This design was run with a modified .lib file in place of the original IHP SG13G2 PDK's. Gate delays, capacitances and power were changed (see the excerpt below), so these are not the results of the original IHP SG13G2. The PDK's .lef, .gds and wire RC files are unchanged.

[src/rtl/alu_pkg.sv]
// rtl/alu_pkg.sv - shared opcodes, sequencer states and status byte layout
package alu_pkg;

    localparam logic [7:0] OP_ADD = 8'h20;
    localparam logic [7:0] OP_SUB = 8'h22;
    localparam logic [7:0] OP_AND = 8'h24;
    localparam logic [7:0] OP_OR  = 8'h25;
    localparam logic [7:0] OP_XOR = 8'h26;
    localparam logic [7:0] OP_NOR = 8'h27;
    localparam logic [7:0] OP_SRL = 8'h02;
    localparam logic [7:0] OP_SRA = 8'h03;

    localparam int STAT_ZERO_BIT   = 0;
    localparam int STAT_CARRY_BIT  = 1;
    localparam int STAT_OP_ERR_BIT = 7;

    typedef enum logic [2:0] {
        ST_WAIT_A  = 3'd0,
        ST_WAIT_B  = 3'd1,
        ST_WAIT_OP = 3'd2,
        ST_CHECK   = 3'd3,
        ST_TX_RES  = 3'd4,
        ST_TX_STAT = 3'd5
    } state_t;

    function automatic logic is_valid_op(input logic [7:0] op);
        case (op)
            OP_ADD, OP_SUB, OP_AND, OP_OR,
            OP_XOR, OP_NOR, OP_SRL, OP_SRA: is_valid_op = 1'b1;
            default:                        is_valid_op = 1'b0;
        endcase
    endfunction

    function automatic logic [7:0] make_status(input logic zero, input logic carry, input logic op_err);
        logic [7:0] s;
        s                  = 8'h00;
        s[STAT_ZERO_BIT]   = zero;
        s[STAT_CARRY_BIT]  = carry;
        s[STAT_OP_ERR_BIT] = op_err;
        return s;
    endfunction

endpackage

[src/rtl/frame_timer.sv]
// rtl/frame_timer.sv - saturating inter-byte gap counter with expiry flag
module frame_timer #(
    parameter int TIMEOUT_CYCLES = 50000
) (
    input  logic clk,
    input  logic reset,
    input  logic clear,
    input  logic enable,
    output logic expired
);

    localparam int CW = ($clog2(TIMEOUT_CYCLES) < 1) ? 1 : $clog2(TIMEOUT_CYCLES);
    localparam logic [CW-1:0] LAST = CW'(TIMEOUT_CYCLES - 1);

    logic [CW-1:0] cnt_q;
    logic [CW-1:0] cnt_d;

    assign expired = (cnt_q == LAST);

    // Count idle cycles; hold at the last value so the counter never wraps
    always_comb begin
        cnt_d = cnt_q;
        if (clear) begin
            cnt_d = '0;
        end else if (enable && !expired) begin
            cnt_d = cnt_q + CW'(1);
        end
    end

    // Gap counter register
    always_ff @(posedge clk) begin
        if (reset) begin
            cnt_q <= '0;
        end else begin
            cnt_q <= cnt_d;
        end
    end

endmodule

[src/rtl/uart_alu_sequencer.sv]
// rtl/uart_alu_sequencer.sv - collects A/B/OP bytes, runs the ALU and sends result and status
module uart_alu_sequencer
    import alu_pkg::*;
#(
    parameter int NB_BITS        = 8,
    parameter int TIMEOUT_CYCLES = 50000
) (
    input  logic               clk,
    input  logic               reset,
    input  logic [NB_BITS-1:0] i_rx_data,
    input  logic               i_rx_valid,
    input  logic [NB_BITS-1:0] i_alu_result,
    input  logic               i_alu_zero,
    input  logic               i_alu_carry,
    input  logic               i_tx_done,
    output logic [NB_BITS-1:0] o_A,
    output logic [NB_BITS-1:0] o_B,
    output logic [NB_BITS-1:0] o_OP,
    output logic               o_tx_start,
    output logic [NB_BITS-1:0] o_tx_data,
    output logic               o_busy,
    output logic               o_frame_err,
    output logic [7:0]         o_drop_cnt
);

    state_t state_q, state_d;

    logic [NB_BITS-1:0] a_q, a_d;
    logic [NB_BITS-1:0] b_q, b_d;
    logic [NB_BITS-1:0] op_q, op_d;
    logic               tx_start_q, tx_start_d;
    logic [NB_BITS-1:0] tx_data_q, tx_data_d;
    logic               busy_q, busy_d;
    logic               frame_err_q, frame_err_d;
    logic [7:0]         drop_q, drop_d;
    // Flags captured in CHECK; the captured result lives in tx_data_q
    logic               zero_q, zero_d;
    logic               carry_q, carry_d;
    logic               op_err_q, op_err_d;

    logic op_valid;
    logic in_gap;
    logic in_busy;
    logic timer_expired;

    // Opcodes are 8-bit codes; any set bit above them makes the opcode invalid
    assign op_valid = ((op_q >> 8) == '0) && is_valid_op(op_q[7:0]);
    assign in_gap   = (state_q == ST_WAIT_B) || (state_q == ST_WAIT_OP);
    assign in_busy  = (state_q == ST_CHECK) || (state_q == ST_TX_RES) || (state_q == ST_TX_STAT);

    // Held at zero outside WAIT_B/WAIT_OP, so entry from WAIT_A starts from zero
    frame_timer #(
        .TIMEOUT_CYCLES(TIMEOUT_CYCLES)
    ) u_frame_timer (
        .clk    (clk),
        .reset  (reset),
        .clear  (!in_gap || i_rx_valid),
        .enable (in_gap),
        .expired(timer_expired)
    );

    // State and output registers; reset overrides every pending event
    always_ff @(posedge clk) begin
        if (reset) begin
            state_q     <= ST_WAIT_A;
            a_q         <= '0;
            b_q         <= '0;
            op_q        <= '0;
            tx_start_q  <= 1'b0;
            tx_data_q   <= '0;
            busy_q      <= 1'b0;
            frame_err_q <= 1'b0;
            drop_q      <= 8'h00;
            zero_q      <= 1'b0;
            carry_q     <= 1'b0;
            op_err_q    <= 1'b0;
        end else begin
            state_q     <= state_d;
            a_q         <= a_d;
            b_q         <= b_d;
            op_q        <= op_d;
            tx_start_q  <= tx_start_d;
            tx_data_q   <= tx_data_d;
            busy_q      <= busy_d;
            frame_err_q <= frame_err_d;
            drop_q      <= drop_d;
            zero_q      <= zero_d;
            carry_q     <= carry_d;
            op_err_q    <= op_err_d;
        end
    end

    // Next state: a received byte takes priority over a simultaneous timeout
    always_comb begin
        state_d = state_q;
        case (state_q)
            ST_WAIT_A: begin
                if (i_rx_valid) state_d = ST_WAIT_B;
            end
            ST_WAIT_B: begin
                if (i_rx_valid)         state_d = ST_WAIT_OP;
                else if (timer_expired) state_d = ST_WAIT_A;
            end
            ST_WAIT_OP: begin
                if (i_rx_valid)         state_d = ST_CHECK;
                else if (timer_expired) state_d = ST_WAIT_A;
            end
            ST_CHECK: begin
                state_d = op_valid ? ST_TX_RES : ST_TX_STAT;
            end
            ST_TX_RES: begin
                if (i_tx_done) state_d = ST_TX_STAT;
            end
            ST_TX_STAT: begin
                if (i_tx_done) state_d = ST_WAIT_A;
            end
            default: state_d = ST_WAIT_A;
        endcase
    end

    // Next values of the registered outputs and captured flags
    always_comb begin
        a_d         = a_q;
        b_d         = b_q;
        op_d        = op_q;
        tx_start_d  = 1'b0;
        tx_data_d   = tx_data_q;
        frame_err_d = 1'b0;
        drop_d      = drop_q;
        zero_d      = zero_q;
        carry_d     = carry_q;
        op_err_d    = op_err_q;
        busy_d      = (state_d == ST_CHECK) || (state_d == ST_TX_RES) || (state_d == ST_TX_STAT);

        if (in_busy && i_rx_valid && (drop_q != 8'hFF)) begin
            drop_d = drop_q + 8'd1;
        end

        case (state_q)
            ST_WAIT_A: begin
                if (i_rx_valid) a_d = i_rx_data;
            end
            ST_WAIT_B: begin
                if (i_rx_valid)         b_d = i_rx_data;
                else if (timer_expired) frame_err_d = 1'b1;
            end
            ST_WAIT_OP: begin
                if (i_rx_valid)         op_d = i_rx_data;
                else if (timer_expired) frame_err_d = 1'b1;
            end
            ST_CHECK: begin
                // An invalid opcode reports only op_err; the ALU flags are meaningless then
                zero_d     = op_valid && i_alu_zero;
                carry_d    = op_valid && i_alu_carry;
                op_err_d   = !op_valid;
                tx_start_d = 1'b1;
                tx_data_d  = op_valid ? i_alu_result
                                      : NB_BITS'(make_status(1'b0, 1'b0, 1'b1));
            end
            ST_TX_RES: begin
                if (i_tx_done) begin
                    tx_start_d = 1'b1;
                    tx_data_d  = NB_BITS'(make_status(zero_q, carry_q, op_err_q));
                end
            end
            default: ;
        endcase
    end

    assign o_A         = a_q;
    assign o_B         = b_q;
    assign o_OP        = op_q;
    assign o_tx_start  = tx_start_q;
    assign o_tx_data   = tx_data_q;
    assign o_busy      = busy_q;
    assign o_frame_err = frame_err_q;
    assign o_drop_cnt  = drop_q;

endmodule

[config.mk]
export PLATFORM = ihp-sg13g2
export DESIGN_NAME = uart_alu_sequencer
export DESIGN_NICKNAME = d
export VERILOG_FILES = /design/src/rtl/alu_pkg.sv /design/src/rtl/frame_timer.sv /design/src/rtl/uart_alu_sequencer.sv
export SDC_FILE = /design/constraint.sdc
export NUM_CORES = 1
export LEC_CHECK = 0
export BUFFER_PORTS_ARGS = -buffer_cell sg13g2_buf_4
export CELL_PAD_IN_SITES_DETAIL_PLACEMENT = 1
export CELL_PAD_IN_SITES_GLOBAL_PLACEMENT = 1
export CORE_ASPECT_RATIO = 2
export CORE_MARGIN = 17
export CORE_UTILIZATION = 44
export CTS_CLUSTER_DIAMETER = 200
export CTS_CLUSTER_SIZE = 5
export DETAILED_ROUTE_END_ITERATION = 16
export GPL_TIMING_DRIVEN = 0
export LIB_FILES = /design/modified/sg13g2_stdcell_typ_1p20V_25C.lib
export PLACE_DENSITY = 0.91
export SLEW_MARGIN = 20
export SYNTH_ARGS = -nofsm -noshare
export SYNTH_HDL_FRONTEND = slang
export SYNTH_HIERARCHICAL = 1
export SYNTH_SLANG_ARGS = --single-unit
[constraint.sdc]
create_clock -name clk -period 1.43 [get_ports clk]
set_input_delay 0.0715 -clock clk [delete_from_list [all_inputs] [get_ports clk]]
set_output_delay 0.0715 -clock clk [all_outputs]
set_load 0.02 [all_outputs]
[ihp-sg13g2_excerpts/config.mk]
# From ihp-sg13g2/config.mk (excerpt)
# A value set with ?= is a default, which the design's own settings replace.
export DONT_USE_CELLS += \
sg13g2_lgcp_1 \
sg13g2_sighold \
sg13g2_slgcp_1 \
sg13g2_dfrbp_2
export MIN_ROUTING_LAYER    ?= Metal2
export MAX_ROUTING_LAYER    ?= Metal5
[ihp-sg13g2_excerpts/tech.lef]
# From ihp-sg13g2/lef/sg13g2_tech.lef (excerpt)
LAYER Metal2
  TYPE ROUTING ;
  DIRECTION VERTICAL ;
  PITCH 0.48 ;
  WIDTH 0.20 ;
END Metal2
LAYER Metal3
  TYPE ROUTING ;
  DIRECTION HORIZONTAL ;
  PITCH 0.42 ;
  WIDTH 0.20 ;
END Metal3
LAYER Metal4
  TYPE ROUTING ;
  DIRECTION VERTICAL ;
  PITCH 0.48 ;
  WIDTH 0.20 ;
END Metal4
LAYER Metal5
  TYPE ROUTING ;
  DIRECTION HORIZONTAL ;
  PITCH 0.42 ;
  WIDTH 0.20 ;
END Metal5
# From ihp-sg13g2/lef/sg13g2_stdcell.lef (excerpt)
SITE CoreSite
  CLASS CORE ;
  SIZE 0.48 BY 3.78 ;
END CoreSite
[ihp-sg13g2_excerpts/setRC.tcl]
# From ihp-sg13g2/setRC.tcl (excerpt)
# kohm/um and pF/um, for estimates until the routed wires are extracted.
set_layer_rc -layer Metal2 -resistance 2.53519E-03 -capacitance 1.69121E-04
set_layer_rc -layer Metal3 -resistance 1.54329E-03 -capacitance 1.82832E-04
set_layer_rc -layer Metal4 -resistance 6.31424E-04 -capacitance 1.66454E-04
set_layer_rc -layer Metal5 -resistance 6.84051E-04 -capacitance 8.57431E-05
set_wire_rc -signal -resistance 2.07259E-03 -capacitance 1.73072E-04
set_wire_rc -clock -resistance 2.48603E-03 -capacitance 1.44812E-04
[ihp-sg13g2_excerpts/modified/cells.lib]
/* modified .lib: these are not the original PDK's values */
/* Excerpt of the modified library that the flow read. It holds, for a selection of cell families,
   the type with the most instances after synthesis of run 1. Some cells of the worst setup path
   after layout of run 1 are included. Delay tables are given for some arcs of that path, cut to the
   rows and columns near its slews and loads. Of an arc's conditions, only those that set its delay
   on the path are kept. Further tables are examples, with their first few index points only.
   Everything else is left out. */
/* /design/modified/sg13g2_stdcell_typ_1p20V_25C.lib (modified) */
library (sg13g2_stdcell_typ_1p20V_25C) {
  delay_model : table_lookup;
  capacitive_load_unit (1,pf);
  leakage_power_unit : "1pW";
  time_unit : "1ns";
  voltage_unit : "1V";
  input_threshold_pct_fall : 50;
  input_threshold_pct_rise : 50;
  nom_voltage : 1.2;
  output_threshold_pct_fall : 50;
  output_threshold_pct_rise : 50;
  slew_lower_threshold_pct_fall : 20;
  slew_lower_threshold_pct_rise : 20;
  slew_upper_threshold_pct_fall : 80;
  slew_upper_threshold_pct_rise : 80;
  power_lut_template (POWER_7x7ds1) {
    variable_1 : input_transition_time;
    variable_2 : total_output_net_capacitance;
  }
  lu_table_template (TIMING_DELAY_7x7ds1) {
    variable_1 : input_net_transition;
    variable_2 : total_output_net_capacitance;
  }
  power_lut_template (passive_POWER_7x1ds1) {
    variable_1 : input_transition_time;
  }
  cell (sg13g2_a21oi_1) {
    area : 9.072;
    cell_leakage_power : 206.059;
    pin (Y) {
      direction : "output";
      function : "!((A1*A2)+B1)";
      max_capacitance : 0.3;
      internal_power () {
        related_pin : "B1";
        rise_power (POWER_7x7ds1) {
          index_1 ("0.0186, 0.0966");
          index_2 ("0.001, 0.0234");
          values ( \
            "0.00255754, 0.00306783", \
            "0.00248975, 0.00278401" \
          );
        }
      }
    }
    pin (A1) {
      direction : "input";
      capacitance : 0.00319476;
    }
    pin (A2) {
      direction : "input";
      capacitance : 0.00323246;
    }
    pin (B1) {
      direction : "input";
      capacitance : 0.00305099;
    }
  }
  cell (sg13g2_a221oi_1) {
    area : 14.5152;
    pin (Y) {
      direction : "output";
      function : "!((A1*A2)+(B1*B2)+C1)";
      max_capacitance : 0.3;
      timing () {
        related_pin : "C1";
        timing_sense : negative_unate;
        timing_type : combinational;
        when : "(!A1 * !A2 * B1 * !B2)";
        cell_rise (TIMING_DELAY_7x7ds1) {
          index_1 ("0.0186, 0.0966, 0.174");
          index_2 ("0.001, 0.0234, 0.039");
          values ( \
            "0.0577936, 0.216491, 0.324612", \
            "0.0847717, 0.247171, 0.355765", \
            "0.103827, 0.277635, 0.386119" \
          );
        }
      }
    }
    pin (A1) {
      direction : "input";
      capacitance : 0.00314454;
    }
    pin (A2) {
      direction : "input";
      capacitance : 0.00318262;
    }
    pin (B1) {
      direction : "input";
      capacitance : 0.0031;
    }
    pin (B2) {
      direction : "input";
      capacitance : 0.00320183;
    }
    pin (C1) {
      direction : "input";
      capacitance : 0.00302725;
    }
  }
  cell (sg13g2_and2_1) {
    area : 9.072;
    cell_leakage_power : 282.101;
    pin (X) {
      direction : "output";
      function : "(A*B)";
      max_capacitance : 0.3;
      timing () {
        related_pin : "A";
        timing_sense : positive_unate;
        timing_type : combinational;
        cell_rise (TIMING_DELAY_7x7ds1) {
          index_1 ("0.0186, 0.0966, 0.174");
          index_2 ("0.001, 0.0234, 0.039");
          values ( \
            "0.0556899, 0.113469, 0.150179", \
            "0.0827292, 0.141326, 0.177972", \
            "0.100473, 0.159764, 0.1966" \
          );
        }
      }
    }
    pin (A) {
      direction : "input";
      capacitance : 0.00244086;
    }
    pin (B) {
      direction : "input";
      capacitance : 0.00243468;
    }
  }
  cell (sg13g2_buf_1) {
    area : 7.2576;
    cell_leakage_power : 189.745;
    pin (X) {
      direction : "output";
      function : "A";
      max_capacitance : 0.3;
      timing () {
        related_pin : "A";
        timing_sense : positive_unate;
        timing_type : combinational;
        cell_rise (TIMING_DELAY_7x7ds1) {
          index_1 ("0.0186, 0.0966");
          index_2 ("0.001, 0.0234, 0.039");
          values ( \
            "0.0372757, 0.0864863, 0.119168", \
            "0.0622307, 0.111921, 0.144656" \
          );
        }
      }
    }
    pin (A) {
      direction : "input";
      capacitance : 0.00258026;
    }
  }
  cell (sg13g2_dfrbpq_1) {
    area : 48.9888;
    cell_leakage_power : 515.621;
    pin (Q) {
      direction : "output";
      function : "IQ";
      max_capacitance : 0.3;
      timing () {
        related_pin : "CLK";
        timing_sense : non_unate;
        timing_type : rising_edge;
        cell_rise (TIMING_DELAY_7x7ds1) {
          index_1 ("0.0186, 0.0966");
          index_2 ("0.001, 0.0234, 0.039");
          values ( \
            "0.159438, 0.225987, 0.270169", \
            "0.197761, 0.264896, 0.309197" \
          );
        }
      }
    }
    pin (CLK) {
      direction : "input";
      capacitance : 0.00329592;
      internal_power () {
        rise_power (passive_POWER_7x1ds1) {
          index_1 ("0.0186, 0.0966");
          values ( \
            "0.0144713, 0.0139653" \
          );
        }
      }
    }
    pin (D) {
      direction : "input";
      capacitance : 0.00168935;
    }
    pin (RESET_B) {
      direction : "input";
      capacitance : 0.00605313;
    }
    ff (IQ,IQN) {
      clear : "RESET_B'";
      clocked_on : "CLK";
      next_state : "D";
    }
  }
  cell (sg13g2_inv_1) {
    area : 5.4432;
    cell_leakage_power : 82.5342;
    pin (Y) {
      direction : "output";
      function : "!(A)";
      max_capacitance : 0.3;
      timing () {
        related_pin : "A";
        timing_sense : negative_unate;
        timing_type : combinational;
        cell_rise (TIMING_DELAY_7x7ds1) {
          index_1 ("0.0966, 0.174");
          index_2 ("0.001, 0.0234");
          values ( \
            "0.0374434, 0.119736", \
            "0.0464917, 0.151368" \
          );
        }
      }
    }
    pin (A) {
      direction : "input";
      capacitance : 0.00286745;
    }
  }
  cell (sg13g2_mux2_1) {
    area : 18.144;
    cell_leakage_power : 246.339;
    pin (X) {
      direction : "output";
      function : "(!S*A0)+(S*A1)";
      max_capacitance : 0.3;
      timing () {
        related_pin : "A0";
        timing_sense : positive_unate;
        timing_type : combinational;
        cell_rise (TIMING_DELAY_7x7ds1) {
          index_1 ("0.0186, 0.0966");
          index_2 ("0.001, 0.0234");
          values ( \
            "0.0583219, 0.110455", \
            "0.0845385, 0.136917" \
          );
        }
      }
    }
    pin (A0) {
      direction : "input";
      capacitance : 0.00297519;
    }
    pin (A1) {
      direction : "input";
      capacitance : 0.00308653;
    }
    pin (S) {
      direction : "input";
      capacitance : 0.00540383;
    }
  }
  cell (sg13g2_nand2_1) {
    area : 7.2576;
    cell_leakage_power : 127.556;
    pin (Y) {
      direction : "output";
      function : "!(A*B)";
      max_capacitance : 0.3;
      timing () {
        related_pin : "B";
        timing_sense : negative_unate;
        timing_type : combinational;
        cell_fall (TIMING_DELAY_7x7ds1) {
          index_1 ("0.0966, 0.174, 0.3294");
          index_2 ("0.001, 0.0234, 0.039");
          values ( \
            "0.0417861, 0.115542, 0.16067", \
            "0.0517798, 0.137451, 0.184801", \
            "0.0646332, 0.17331, 0.226586" \
          );
        }
      }
      internal_power () {
        related_pin : "B";
        rise_power (POWER_7x7ds1) {
          index_1 ("0.0186, 0.0966, 0.174");
          index_2 ("0.001, 0.0234, 0.039");
          values ( \
            "0.00187979, 0.00202197, 0.00199818", \
            "0.00173278, 0.00189078, 0.00189579", \
            "0.00184489, 0.00183136, 0.00186712" \
          );
        }
      }
    }
    pin (A) {
      direction : "input";
      capacitance : 0.00256848;
    }
    pin (B) {
      direction : "input";
      capacitance : 0.00265053;
    }
  }
  cell (sg13g2_nor2_1) {
    area : 7.2576;
    cell_leakage_power : 90.3866;
    pin (Y) {
      direction : "output";
      function : "!(A+B)";
      max_capacitance : 0.3;
    }
    pin (A) {
      direction : "input";
      capacitance : 0.00352719;
    }
    pin (B) {
      direction : "input";
      capacitance : 0.00338611;
    }
  }
  cell (sg13g2_nor4_1) {
    area : 10.8864;
    pin (Y) {
      direction : "output";
      function : "!(A+B+C+D)";
      max_capacitance : 0.3;
      timing () {
        related_pin : "C";
        timing_sense : negative_unate;
        timing_type : combinational;
        cell_rise (TIMING_DELAY_7x7ds1) {
          index_1 ("0.0186, 0.0966");
          index_2 ("0.001, 0.0234");
          values ( \
            "0.0898209, 0.335384", \
            "0.111841, 0.359156" \
          );
        }
      }
    }
    pin (A) {
      direction : "input";
      capacitance : 0.00346463;
    }
    pin (B) {
      direction : "input";
      capacitance : 0.00348348;
    }
    pin (C) {
      direction : "input";
      capacitance : 0.0034479;
    }
    pin (D) {
      direction : "input";
      capacitance : 0.0032858;
    }
  }
  cell (sg13g2_o21ai_1) {
    area : 9.072;
    cell_leakage_power : 129.173;
    pin (Y) {
      direction : "output";
      function : "!((A1+A2)*B1)";
      max_capacitance : 0.3;
      timing () {
        related_pin : "A1";
        timing_sense : negative_unate;
        timing_type : combinational;
        cell_rise (TIMING_DELAY_7x7ds1) {
          index_1 ("0.0186, 0.0966, 0.174");
          index_2 ("0.001, 0.0234");
          values ( \
            "0.0427786, 0.143121", \
            "0.0610229, 0.16386", \
            "0.0728858, 0.18161" \
          );
        }
      }
    }
    pin (A1) {
      direction : "input";
      capacitance : 0.00394471;
    }
    pin (A2) {
      direction : "input";
      capacitance : 0.0039085;
    }
    pin (B1) {
      direction : "input";
      capacitance : 0.00375527;
    }
  }
  cell (sg13g2_or3_1) {
    area : 12.7008;
    cell_leakage_power : 254.819;
    pin (X) {
      direction : "output";
      function : "(A+B+C)";
      max_capacitance : 0.3;
      timing () {
        related_pin : "C";
        timing_sense : positive_unate;
        timing_type : combinational;
        cell_rise (TIMING_DELAY_7x7ds1) {
          index_1 ("0.0186, 0.0966, 0.174");
          index_2 ("0.001, 0.0234");
          values ( \
            "0.0445555, 0.0967924", \
            "0.0731913, 0.126138", \
            "0.0911818, 0.145064" \
          );
        }
      }
    }
    pin (A) {
      direction : "input";
      capacitance : 0.00290554;
    }
    pin (B) {
      direction : "input";
      capacitance : 0.00283095;
    }
    pin (C) {
      direction : "input";
      capacitance : 0.00269145;
    }
  }
  cell (sg13g2_tiehi) {
    area : 7.2576;
    cell_leakage_power : 98.7124;
    pin (L_HI) {
      direction : "output";
      function : "1";
    }
  }
  cell (sg13g2_xor2_1) {
    area : 14.5152;
    cell_leakage_power : 306.796;
    pin (X) {
      direction : "output";
      function : "(A^B)";
      max_capacitance : 0.3;
      timing () {
        related_pin : "A";
        timing_sense : non_unate;
        timing_type : combinational;
        cell_rise (TIMING_DELAY_7x7ds1) {
          index_1 ("0.0186, 0.0966");
          index_2 ("0.001, 0.0234, 0.039");
          values ( \
            "0.038172, 0.123934, 0.182671", \
            "0.0567707, 0.145449, 0.204378" \
          );
        }
      }
    }
    pin (A) {
      direction : "input";
      capacitance : 0.00551546;
    }
    pin (B) {
      direction : "input";
      capacitance : 0.00493019;
    }
  }
}
# results with the modified .lib
=== Cells and area after synthesis of run 1, for the excerpt's cell types ===
{| class="wikitable"
|+ Instances and area
! library cell !! count !! total area (µm²)
|-
| nand2_1 || 66 || 479.0
|-
| dfrbpq_1 || 65 || 3184.3
|-
| a21oi_1 || 46 || 417.3
|-
| inv_1 || 17 || 92.5
|-
| nor2_1 || 16 || 116.1
|-
| o21ai_1 || 15 || 136.1
|-
| and2_1 || 11 || 99.8
|-
| a221oi_1 || 9 || 130.6
|-
| buf_1 || 8 || 58.1
|-
| xor2_1 || 4 || 58.1
|-
| or3_1 || 4 || 50.8
|-
| mux2_1 || 2 || 36.3
|-
| nor4_1 || 2 || 21.8
|-
| tiehi || 2 || 14.5
|-
| types not in the excerpt (18) || 71 || 791.0
|-
| total || 338 || 5686.3
|}

=== Slew, load and delay along the final worst setup path of run 1 ===
Loads are pin plus wire capacitance. Wire resistance can move a delay away from a plain table lookup.

* Path kind: register -> register
* Clock arrival at the launching flip-flop: 0.2183 ns

{| class="wikitable"
|+ Arcs
! library cell !! arc !! transitions !! input wire delay (ns) !! input transition (ns) !! fanout !! load capacitance (pF) !! cell delay (ns)
|-
| dfrbpq_1 || CLK to Q || rise to rise || 0.0000 || 0.0198 || 3 || 0.0156 || 0.2032
|-
| buf_1 || A to X || rise to rise || 0.0003 || 0.0729 || 8 || 0.0368 || 0.1318
|-
| nand4_1 || D to Y || rise to fall || 0.0008 || 0.1165 || 1 || 0.0047 || 0.1004
|-
| nor4_1 || C to Y || fall to rise || 0.0000 || 0.0705 || 2 || 0.0097 || 0.2004
|-
| nand2_1 || B to Y || rise to fall || 0.0001 || 0.2005 || 5 || 0.0246 || 0.1470
|-
| inv_1 || A to Y || fall to rise || 0.0003 || 0.1220 || 2 || 0.0082 || 0.0692
|-
| or3_1 || C to X || rise to rise || 0.0001 || 0.0545 || 1 || 0.0058 || 0.0690
|-
| a21oi_1 || A1 to Y || rise to fall || 0.0001 || 0.0294 || 1 || 0.0085 || 0.0719
|-
| a221oi_1 || C1 to Y || fall to rise || 0.0001 || 0.0641 || 1 || 0.0056 || 0.1064
|-
| a21oi_1 || A2 to Y || rise to fall || 0.0001 || 0.1362 || 1 || 0.0049 || 0.0962
|}

* Arrival: 1.4155 ns
* Required time: 1.5321 ns
* Setup slack: 0.1166 ns

# results with the modified .lib
==> flow_summary.ini, run 1 <==
[die]
die_area_sq_um = 22300
nWellTaps = 0
die_w_microns = 114
die_h_microns = 195
start_util_pct = 45.0
fp-row-count = 42
io_pins = 65
core_area_sq_um = 12700

[timing]
max_freq_ghz = 0.761
drv_fanout = 1
setup_viol_count_final = 0
skew_ns = 0.0158
fin_crit_ns = 1.31
slew_headroom_pct = 78.7
period_share_pct = 91.8
tightest_slew_ns = 0.533
slew_violations = 0
hold-worst-slack_ns = 0.0170
hold_violations = 0
layout_setup_ws_ns = 0.117

[route]
dr.first_iter.drc_count = 324
drtPass1Iterations = 4
metal2_length_microns = 10200
wirelength_microns = 17500
via_count = 3338
drc = 0
wire_per_inst_microns = 33.5
ant_nets = 0
metal4_length_microns = 1610
dr_wl_metal3_microns = 5650
vias_per_cell = 6.39

[job]
drv_cap = 0

[critical_path]
cp-end-kind = flip-flop
critPathMaxFanout = 8
rr_startpoint = u_frame_timer/cnt_q[3]$_SDFFE_PP0P_
critPathArrivalTime_ns = 1.42
setup.worst_path.start_class = flip-flop
timing.rr.end = state_q[0]$_SDFF_PP0_
worstPathRequired_ns = 1.53
r2r_slack_ns = 0.12
critPathKind = flip-flop to flip-flop
reg2reg_depth = 9

[clock_network]
cts_inserted_buffers = 17
cts_buffer_depth = 2
cts_max_level = 4
cts_root_buf = buf_8
clock_sinks = 65
cts_tree = built
clk_latency_ns = 0.23
clk_transition_reported_paths_ns = 0.02

[global_route]
grt_pass1_wl_microns = 25600
track_usage_pct = 11.0
antenna_found_initial = 0
grt_max_degree = 17
grt_pass1_vias = 3221
grt-ovfl-total = 0

[synth]
synth-simple-area-share_pct = 23.9
synth-compound-area-share_pct = 14.1
syn_area_sq_um = 5690
ys_seq_elements = 65
synth_xor_area_share_pct = 1.79
synth_cell_types = 32
synthFlopType = dfrbpq_1
synthCells = 338
synth.area.mux_share_pct = 0.638
syn_area_per_cell_sq_um = 16.8
yosysSeqAreaShare_pct = 56.0
synth_comb_area_leader = simple AND/OR/NAND/NOR gates
yosysWarnings = 4

[hold_path]
min_from = i_alu_zero
hold_path_end = zero_q$_SDFFE_PP0P_
holdPathStages = 3
hp-class = primary input to flip-flop

[outcome]
violations = fanout limit
status = complete, but fails checks

[place]
port_buffers = 64
place_area_sq_um = 7150
dpl_worst_slack_ns = 0.0708
place_hpwl_microns = 10500
gp_congestion = 0.472

[layout]
final_cell_mix = buf_4, nand2_1, dfrbpq_1, tiehi, a21oi_1
antenna_cells = 0
fin_area_sq_um = 8270
area_growth_pct = 45.4
fin_nets = 531
drive_gt1_share_pct = 20.1
final_util_pct = 65.4
layout_commonest_cell = buf_4

[power]
p_leak_nw = 452
finalPower_w = 0.00621
ir_drop_v = 0.00363
power.density_nw_per_um2 = 751
## worst max-delay path: stages, from the launching register on
cell and delay (ns):
dfrbpq_1 0.20, buf_1 0.13, nand4_1 0.10, nor4_1 0.20, nand2_1 0.15, inv_1 0.07, or3_1 0.07, a21oi_1 0.07
a221oi_1 0.11, a21oi_1 0.10
## flip-flops by register name, summed over array words and instances, names as in the netlist
signal and flops:
o_busy 1, o_B 8, o_drop_cnt 8, op_err_q 1, u_frame_timer/cnt_q 16, o_A 8
o_frame_err 1, zero_q 1, o_tx_start 1, carry_q 1, o_OP 8, o_tx_data 8
state_q 3
## logic make-up after synthesis
group                  after synthesis
buffers and inverters               28
other                                2
flip-flops                          65
AND/OR/NAND/NOR                    155
multiplexers                         2
XOR/XNOR                             7
AO/OA/AOI/OAI                       79
## area by class of cell
cell class	instances	area, sq um
plain buffers	11	96.2
clock buffers	32	885
fillers	794	4380
inverters	17	92.5
multi-input cells	243	2300
flip-flops and latches	65	3180
tie cells	65	472
repair buffers	89	1240
## where the power goes
part | switching [W] | internal [W]
clock | 0.000823 | 0.00179
combinational | 0.000172 | 0.000113
sequential | 0.0000211 | 0.00329
total | 0.00102 | 0.00520
## metal layers
metal	share of wire, %	track usage, %	vias to the layer above
Metal5	0	0	-
Metal4	9.2	1.65	0
Metal3	32	11.9	187
Metal2	58	32.3	1628
Metal1	-	-	1523
## what timing repair did
item	4_1_cts	5_1_grt
hold buffers	12	1
setup buffers	0	2
gates resized for setup	0	1
setup endpoints to repair	0	8
endpoints found under the hold margin	16	1
## worst max path at each step
stage	slack (ns)	cells past startpoint	from	end
6_report	0.12	9	u_frame_timer/cnt_q[3]$_SDFFE_PP0P_	state_q[0]$_SDFF_PP0_
3_5_place_dp	0.07	7	state_q[0]$_SDFF_PP0_	u_frame_timer/cnt_q[11]$_SDFFE_PP0P_
3_3_place_gp	0.13	6	state_q[0]$_SDFF_PP0_	u_frame_timer/cnt_q[15]$_SDFFE_PP0P_
2_1_floorplan	0.30	7	state_q[0]$_SDFF_PP0_	u_frame_timer/cnt_q[10]$_SDFFE_PP0P_
4_1_cts	0.01	7	state_q[0]$_SDFF_PP0_	u_frame_timer/cnt_q[10]$_SDFFE_PP0P_
5_1_grt	-0.004	6	state_q[0]$_SDFF_PP0_	u_frame_timer/cnt_q[13]$_SDFFE_PP0P_
## per-stage QoR
step,TNS (ns),std cells
2_1_floorplan,0,401
3_3_place_gp,0,465
3_5_place_dp,0,475
4_1_cts,0,519
5_1_grt,-0.00396,522
6_report,0,522
## Yosys cell counts (2+ instances only)
library cell,count,share of area (%)
nor3_1,4,0.64
inv_1,17,1.6
xor2_1,4,1.0
nand2_1,66,8.4
and4_1,5,1.3
o21ai_1,15,2.4
a221oi_1,9,2.3
nor2_1,16,2.0
a21oi_1,46,7.3
nor4_1,2,0.38
nand2b_1,9,1.4
and3_1,2,0.45
dfrbpq_1,65,56
buf_1,8,1.0
xnor2_1,3,0.77
buf_4,2,0.51
nand4_1,8,1.5
a21o_1,6,1.3
nand3b_1,2,0.45
nand3_1,14,2.2
nor2b_1,5,0.80
or3_1,4,0.89
tiehi,2,0.26
a21oi_2,2,0.51
and2_1,11,1.8
or2_1,3,0.48
or4_1,2,0.51
mux2_1,2,0.64
Power figures use the tool's default switching activity.
==> inputs of run 2 (changes only) <==
Settings changed: CELL_PAD_IN_SITES_DETAIL_PLACEMENT 1 to 0.
# results with the modified .lib
==> flow_summary.ini, run 2 (same netlist as run 1, synthesis figures left out) <==
[global_route]
grt_max_degree = 17
track_usage_pct = 7.62
grt_pass1_vias = 2903
grt-ovfl-total = 0
grt_pass1_wl_microns = 18500
antenna_found_initial = 0

[timing]
period_share_pct = 89.9
hold_violations = 0
slew_headroom_pct = 80.4
max_freq_ghz = 0.777
rsz0062_at_grt = false
finalSetupTns_ns = 0
fin_crit_ns = 1.29
drv_fanout = 1
setup_viol_count_final = 0
skew_ns = 0.0127
slew_violations = 0
tightest_slew_ns = 0.493

[die]
die_w_microns = 114
fp-row-count = 42
die_area_sq_um = 22300
die_h_microns = 195
nWellTaps = 0
start_util_pct = 45.0
io_pins = 65
core_area_sq_um = 12700

[place]
gp_congestion = 0.472
place_hpwl_microns = 8990
dpl.cell_count = 475
port_buffers = 64

[layout]
largest-register = u_frame_timer/cnt_q
stdcell_count = 524
final_cell_mix = buf_4, nand2_1, dfrbpq_1, tiehi, a21oi_1
fin_nets = 533
area_growth_pct = 46.2
antenna_cells = 0
largest_reg_flops = 16
drive_gt1_share_pct = 19.8
n_fill_cell = 627

[clock_network]
cts_max_level = 4
clock_sinks = 65
clk_transition_reported_paths_ns = 0.02
cts_tree = built
cts_inserted_buffers = 17
cts_root_buf = buf_8
clk_latency_ns = 0.23
cts_buffer_depth = 2
cts_setup_buffers = 0

[power]
power.density_nw_per_um2 = 735
p_clk_share_pct = 41.6
finalPower_w = 0.00611
swShare_pct = 14.9
p_sw_w = 0.000910
p_leak_nw = 541
p_int_w = 0.00520
combPwrFrac_pct = 4.3
ir_drop_v = 0.0109
pwr-share-seq_pct = 54.2

[critical_path]
cp-end-kind = flip-flop
setup.worst_path.start_class = flip-flop
critPathMaxFanout = 8
rr_startpoint = u_frame_timer/cnt_q[3]$_SDFFE_PP0P_
worstPathRequired_ns = 1.53
critPathKind = flip-flop to flip-flop
startpoint = u_frame_timer/cnt_q[3]$_SDFFE_PP0P_
critPathArrivalTime_ns = 1.39

[route]
drc = 0
vias_per_cell = 5.47
ant_nets = 0
dr.first_iter.drc_count = 123
drtPass1Iterations = 4
wirelength_microns = 11600
via_count = 2868
wire_per_inst_microns = 22.1

[hold_path]
min_from = reset
hp-class = primary input to flip-flop

[outcome]
violations = fanout limit
status = complete, but fails checks

[job]
drv_cap = 0
## run 2: cell types whose count changed in the layout (fill, tap and decap cells not counted)
cell           before  now
buf_4              67   66
dlygate4sd3_1      13   17
buf_1              19   18
## run 2: path summary, 6_finish.rpt
check,slack (ns),cells past startpoint,to
min,0.05,3,u_frame_timer/cnt_q[4]$_SDFFE_PP0P_
max reg2reg,0.14,9,state_q[0]$_SDFF_PP0_
min reg2reg,0.26,2,o_tx_data[6]$_SDFFE_PP0P_
max,0.14,9,state_q[0]$_SDFF_PP0_
## run 2: per-layer routing
metal	global-route usage [%]	wire [microns]	vias up
Metal1	-	-	1520
Metal4	0	222	0
Metal2	21.7	7200	1293
Metal3	9.76	4140	55
Metal5	0	0	-
## run 2: layout make-up
class | count | area [sq um] | share of cell area [%]
buffer | 11 | 96.2 | 1.16
clock buffer | 32 | 885 | 10.7
inverter | 17 | 92.5 | 1.11
multi-input combinational | 243 | 2300 | 27.7
sequential | 65 | 3180 | 38.3
tie | 65 | 472 | 5.67
timing repair buffer | 91 | 1280 | 15.4
## run 2: per-stage QoR
stage	util [%]	area [sq um]	hold slack [ns]	setup slack, ns
2_1_floorplan	-	6140	0.164	0.296
3_3_place_gp	55.9	7070	0.213	0.129
3_5_place_dp	56.5	7150	0.214	0.0977
4_1_cts	65.7	8310	0.0455	0.0796
5_1_grt	65.7	8310	0.0668	0.0571
6_report	65.7	8310	0.0511	0.144
## run 2: repair_timing
action / in CTS / in global routing
hold endpoints to repair: 30 / 0
hold buffers: 17 / 0
gates resized for setup: 0 / 1
endpoints found under the setup margin: 0 / 2
## run 2: worst max-delay path, cell delays in order (launching register included)
cell      delay, ns
dfrbpq_1       0.20
buf_1          0.13
nand4_1        0.10
nor4_1         0.20
nand2_1        0.15
inv_1          0.08
or3_1          0.07
a21oi_1        0.06
a221oi_1       0.10
a21oi_1        0.08
## run 2: power by group through the flow
stage / registers [W] / logic [W] / clock network, W
CTS: 0.00331 / 0.000257 / 0.00257
global route: 0.00331 / 0.000285 / 0.00267
global placement: 0.00333 / 0.000220 / 0
floorplan: 0.00334 / 0.000104 / 0
detailed placement: 0.00333 / 0.000227 / 0
finish: 0.00331 / 0.000260 / 0.00254
==> inputs of run 3 (changes only) <==
--- a/config.mk
+++ b/config.mk
@@ -7,2 +7,3 @@
 export LEC_CHECK = 0
+export ABC_AREA = 1
 export BUFFER_PORTS_ARGS = -buffer_cell sg13g2_buf_4
@@ -12,5 +13,4 @@
 export CORE_MARGIN = 17
-export CORE_UTILIZATION = 44
+export CORE_UTILIZATION = 43
 export CTS_CLUSTER_DIAMETER = 200
-export CTS_CLUSTER_SIZE = 5
 export DETAILED_ROUTE_END_ITERATION = 16
==> constraint.sdc (replaced) <==
create_clock -name clk -period 1.43 [get_ports clk]
set_input_delay 0.143 -clock clk [delete_from_list [all_inputs] [get_ports clk]]
set_output_delay 0.143 -clock clk [all_outputs]
set_load 0.02 [all_outputs]
# results with the modified .lib
==> flow_summary.ini, run 3 <==
[outcome]
status = complete, but fails checks
violations = fanout limit

[global_route]
track_usage_pct = 7.07
grt_pass1_vias = 2834
grt-ovfl-total = 0
antenna_found_initial = 0
grt_pass1_wl_microns = 17700
grt_max_degree = 17

[route]
drtPass1Iterations = 4
vias_per_cell = 4.97
drc = 0
wire_per_inst_microns = 20.2
wirelength_microns = 11300
dr.first_iter.drc_count = 100
ant_nets = 0
via_count = 2782

[synth]
syn_area_per_cell_sq_um = 15.0
synthTopCellsByCount = inv_1, dfrbpq_1, nand2_1, o21ai_1, a21oi_1
synth.most_common_cell = inv_1
yosysWarnings = 4
synth.top_cell.area_share_pct = 54.6
syn_area_sq_um = 5830
synthFlopType = dfrbpq_1
yosys-top-cells-area = dfrbpq_1, inv_1, o21ai_1
ys_seq_elements = 65
synth_top_area_cell = dfrbpq_1
synth_cell_types = 24
synthCells = 389
yosysSeqAreaShare_pct = 54.6

[layout]
final_cell_mix = inv_1, buf_4, dfrbpq_1, tiehi, nand2_1
largest-register = u_frame_timer/cnt_q
n_fill_cell = 728
layout_commonest_cell = inv_1
fin_nets = 569
multi_input_area_sq_um = 2060
antenna_cells = 0
drive_gt1_share_pct = 22.7
regArea_sq_um = 3180
area_growth_pct = 40.5
largest_reg_flops = 16

[clock_network]
cts_tree = built
cts_max_level = 4
clock_sinks = 65
cts_buffer_depth = 2
hold_buffers = 0
clk_transition_reported_paths_ns = 0.02
cts_root_buf = buf_8
clk_latency_ns = 0.23
cts_inserted_buffers = 17

[timing]
hold_violations = 0
slew_headroom_pct = 90.0
skew_ns = 0.00736
layout_setup_ws_ns = 0.141
drv_fanout = 1
setup_viol_count_final = 0
slew_violations = 0
rsz0062_at_grt = false
max_freq_ghz = 0.776
fin_crit_ns = 1.29
tightest_slew_ns = 0.251
period_share_pct = 90.1
finalSetupTns_ns = 0

[critical_path]
critical-path-top-delay-family = simple AND/OR/NAND/NOR gates
path_buf_inv = 5
max_stage_delay_ns = 0.21
r2r_slack_ns = 0.14
worstPathRequired_ns = 1.53
crit_chain = inv_1, nand2_1, o21ai_1, nand2_1, inv_1, nand4_1, inv_2, nand4_1, buf_2, inv_1, nand4_1, nand2_1, nand2_2, nor2b_2
critPathMaxFanout = 5
slowest_stage = dfrbpq_1
cp-end-kind = flip-flop
reg2reg_depth = 14
cp_num_cells = 14
critPathKind = flip-flop to flip-flop
critPathArrivalTime_ns = 1.39
setup.worst_path.start_class = flip-flop

[die]
die_h_microns = 199
die_area_sq_um = 23100
core_area_sq_um = 13300
nWellTaps = 0
start_util_pct = 44.0
io_pins = 65
die_w_microns = 116
fp-row-count = 43

[place]
port_buffers = 64
gp_congestion = 0.521
dpl_worst_slack_ns = 0.0930
place_hpwl_microns = 9080

[hold_path]
hp-class = primary input to flip-flop
holdPathStages = 2

[power]
p_leak_nw = 599
ir_drop_v = 0.00864
power.density_nw_per_um2 = 760

[job]
drv_cap = 0
run 3: cell families (layout without fill, tap and decap cells):
family | Yosys count | after routing | share of synthesized area (%)
other | 2 | 65 | 0.249
flip-flops | 65 | 65 | 54.6
AO/OA/AOI/OAI | 77 | 77 | 12.0
buffers and inverters | 95 | 203 | 9.77
AND/OR/NAND/NOR | 146 | 146 | 22.4
XOR/XNOR | 4 | 4 | 0.996
run 3: path summary, 6_finish.rpt:
check,startpoint,to
max,state_q[1]$_SDFF_PP0_,u_frame_timer/cnt_q[15]$_SDFFE_PP0P_
min reg2reg,o_tx_data[7]$_SDFFE_PP0P_,o_tx_data[7]$_SDFFE_PP0P_
min,reset,o_busy$_SDFF_PP0_
max reg2reg,state_q[1]$_SDFF_PP0_,u_frame_timer/cnt_q[15]$_SDFFE_PP0P_
run 3: layout make-up:
| class | instances | share of cell area [%] |
|---|---|---|
| Inverter | 83 | 5.56 |
| Clock buffer | 32 | 10.8 |
| Multi-Input combinational cell | 227 | 25.2 |
| Sequential cell | 65 | 38.9 |
| Buffer | 12 | 1.40 |
| Tie cell | 65 | 5.76 |
| Timing Repair Buffer | 76 | 12.4 |
run 3: worst register-to-register path, stage delays in order (launching register included):
cell and delay (ns):
dfrbpq_1 0.21, inv_1 0.08, nand2_1 0.06, o21ai_1 0.13, nand2_1 0.06, inv_1 0.04, nand4_1 0.17, inv_2 0.05
nand4_1 0.07, buf_2 0.08, inv_1 0.03, nand4_1 0.08, nand2_1 0.04, nand2_2 0.03, nor2b_2 0.03
run 3: what timing repair did:
item                                    in CTS  in global routing
resized for setup                            0                  0
endpoints found under the setup margin       0                  3
setup buffers                                0                  2
run 3: per-layer routing:
metal | vias up | GRT usage (%) | wire length [microns] | part of all wire (%)
Metal3 | 59 | 9.33 | 4170 | 37
Metal4 | 0 | 0 | 420 | 3.7
Metal5 | - | 0 | 0 | 0
Metal2 | 1163 | 20.5 | 6700 | 59
Metal1 | 1560 | - | - | -
run 3: per-stage QoR:
stage	hold WS (ns)	util [%]	area, sq um	power [W]	instances
after floorplan	0.196	-	6290	0.00355	452
after global placement	0.270	54.4	7220	0.00369	516
after detailed placement	0.276	55.0	7290	0.00370	526
after CTS	0.0351	61.6	8170	0.00627	558
after global routing	0.0297	61.8	8190	0.00638	560
final	0.0455	61.8	8190	0.00622	560
run 3: where the power goes:
| group | switching [W] | internal, W | total [W] |
|---|---|---|---|
| clock | 0.000752 | 0.00179 | 0.00254 |
| sequential | 0.0000266 | 0.00334 | 0.00336 |
| combinational | 0.000183 | 0.000134 | 0.000318 |
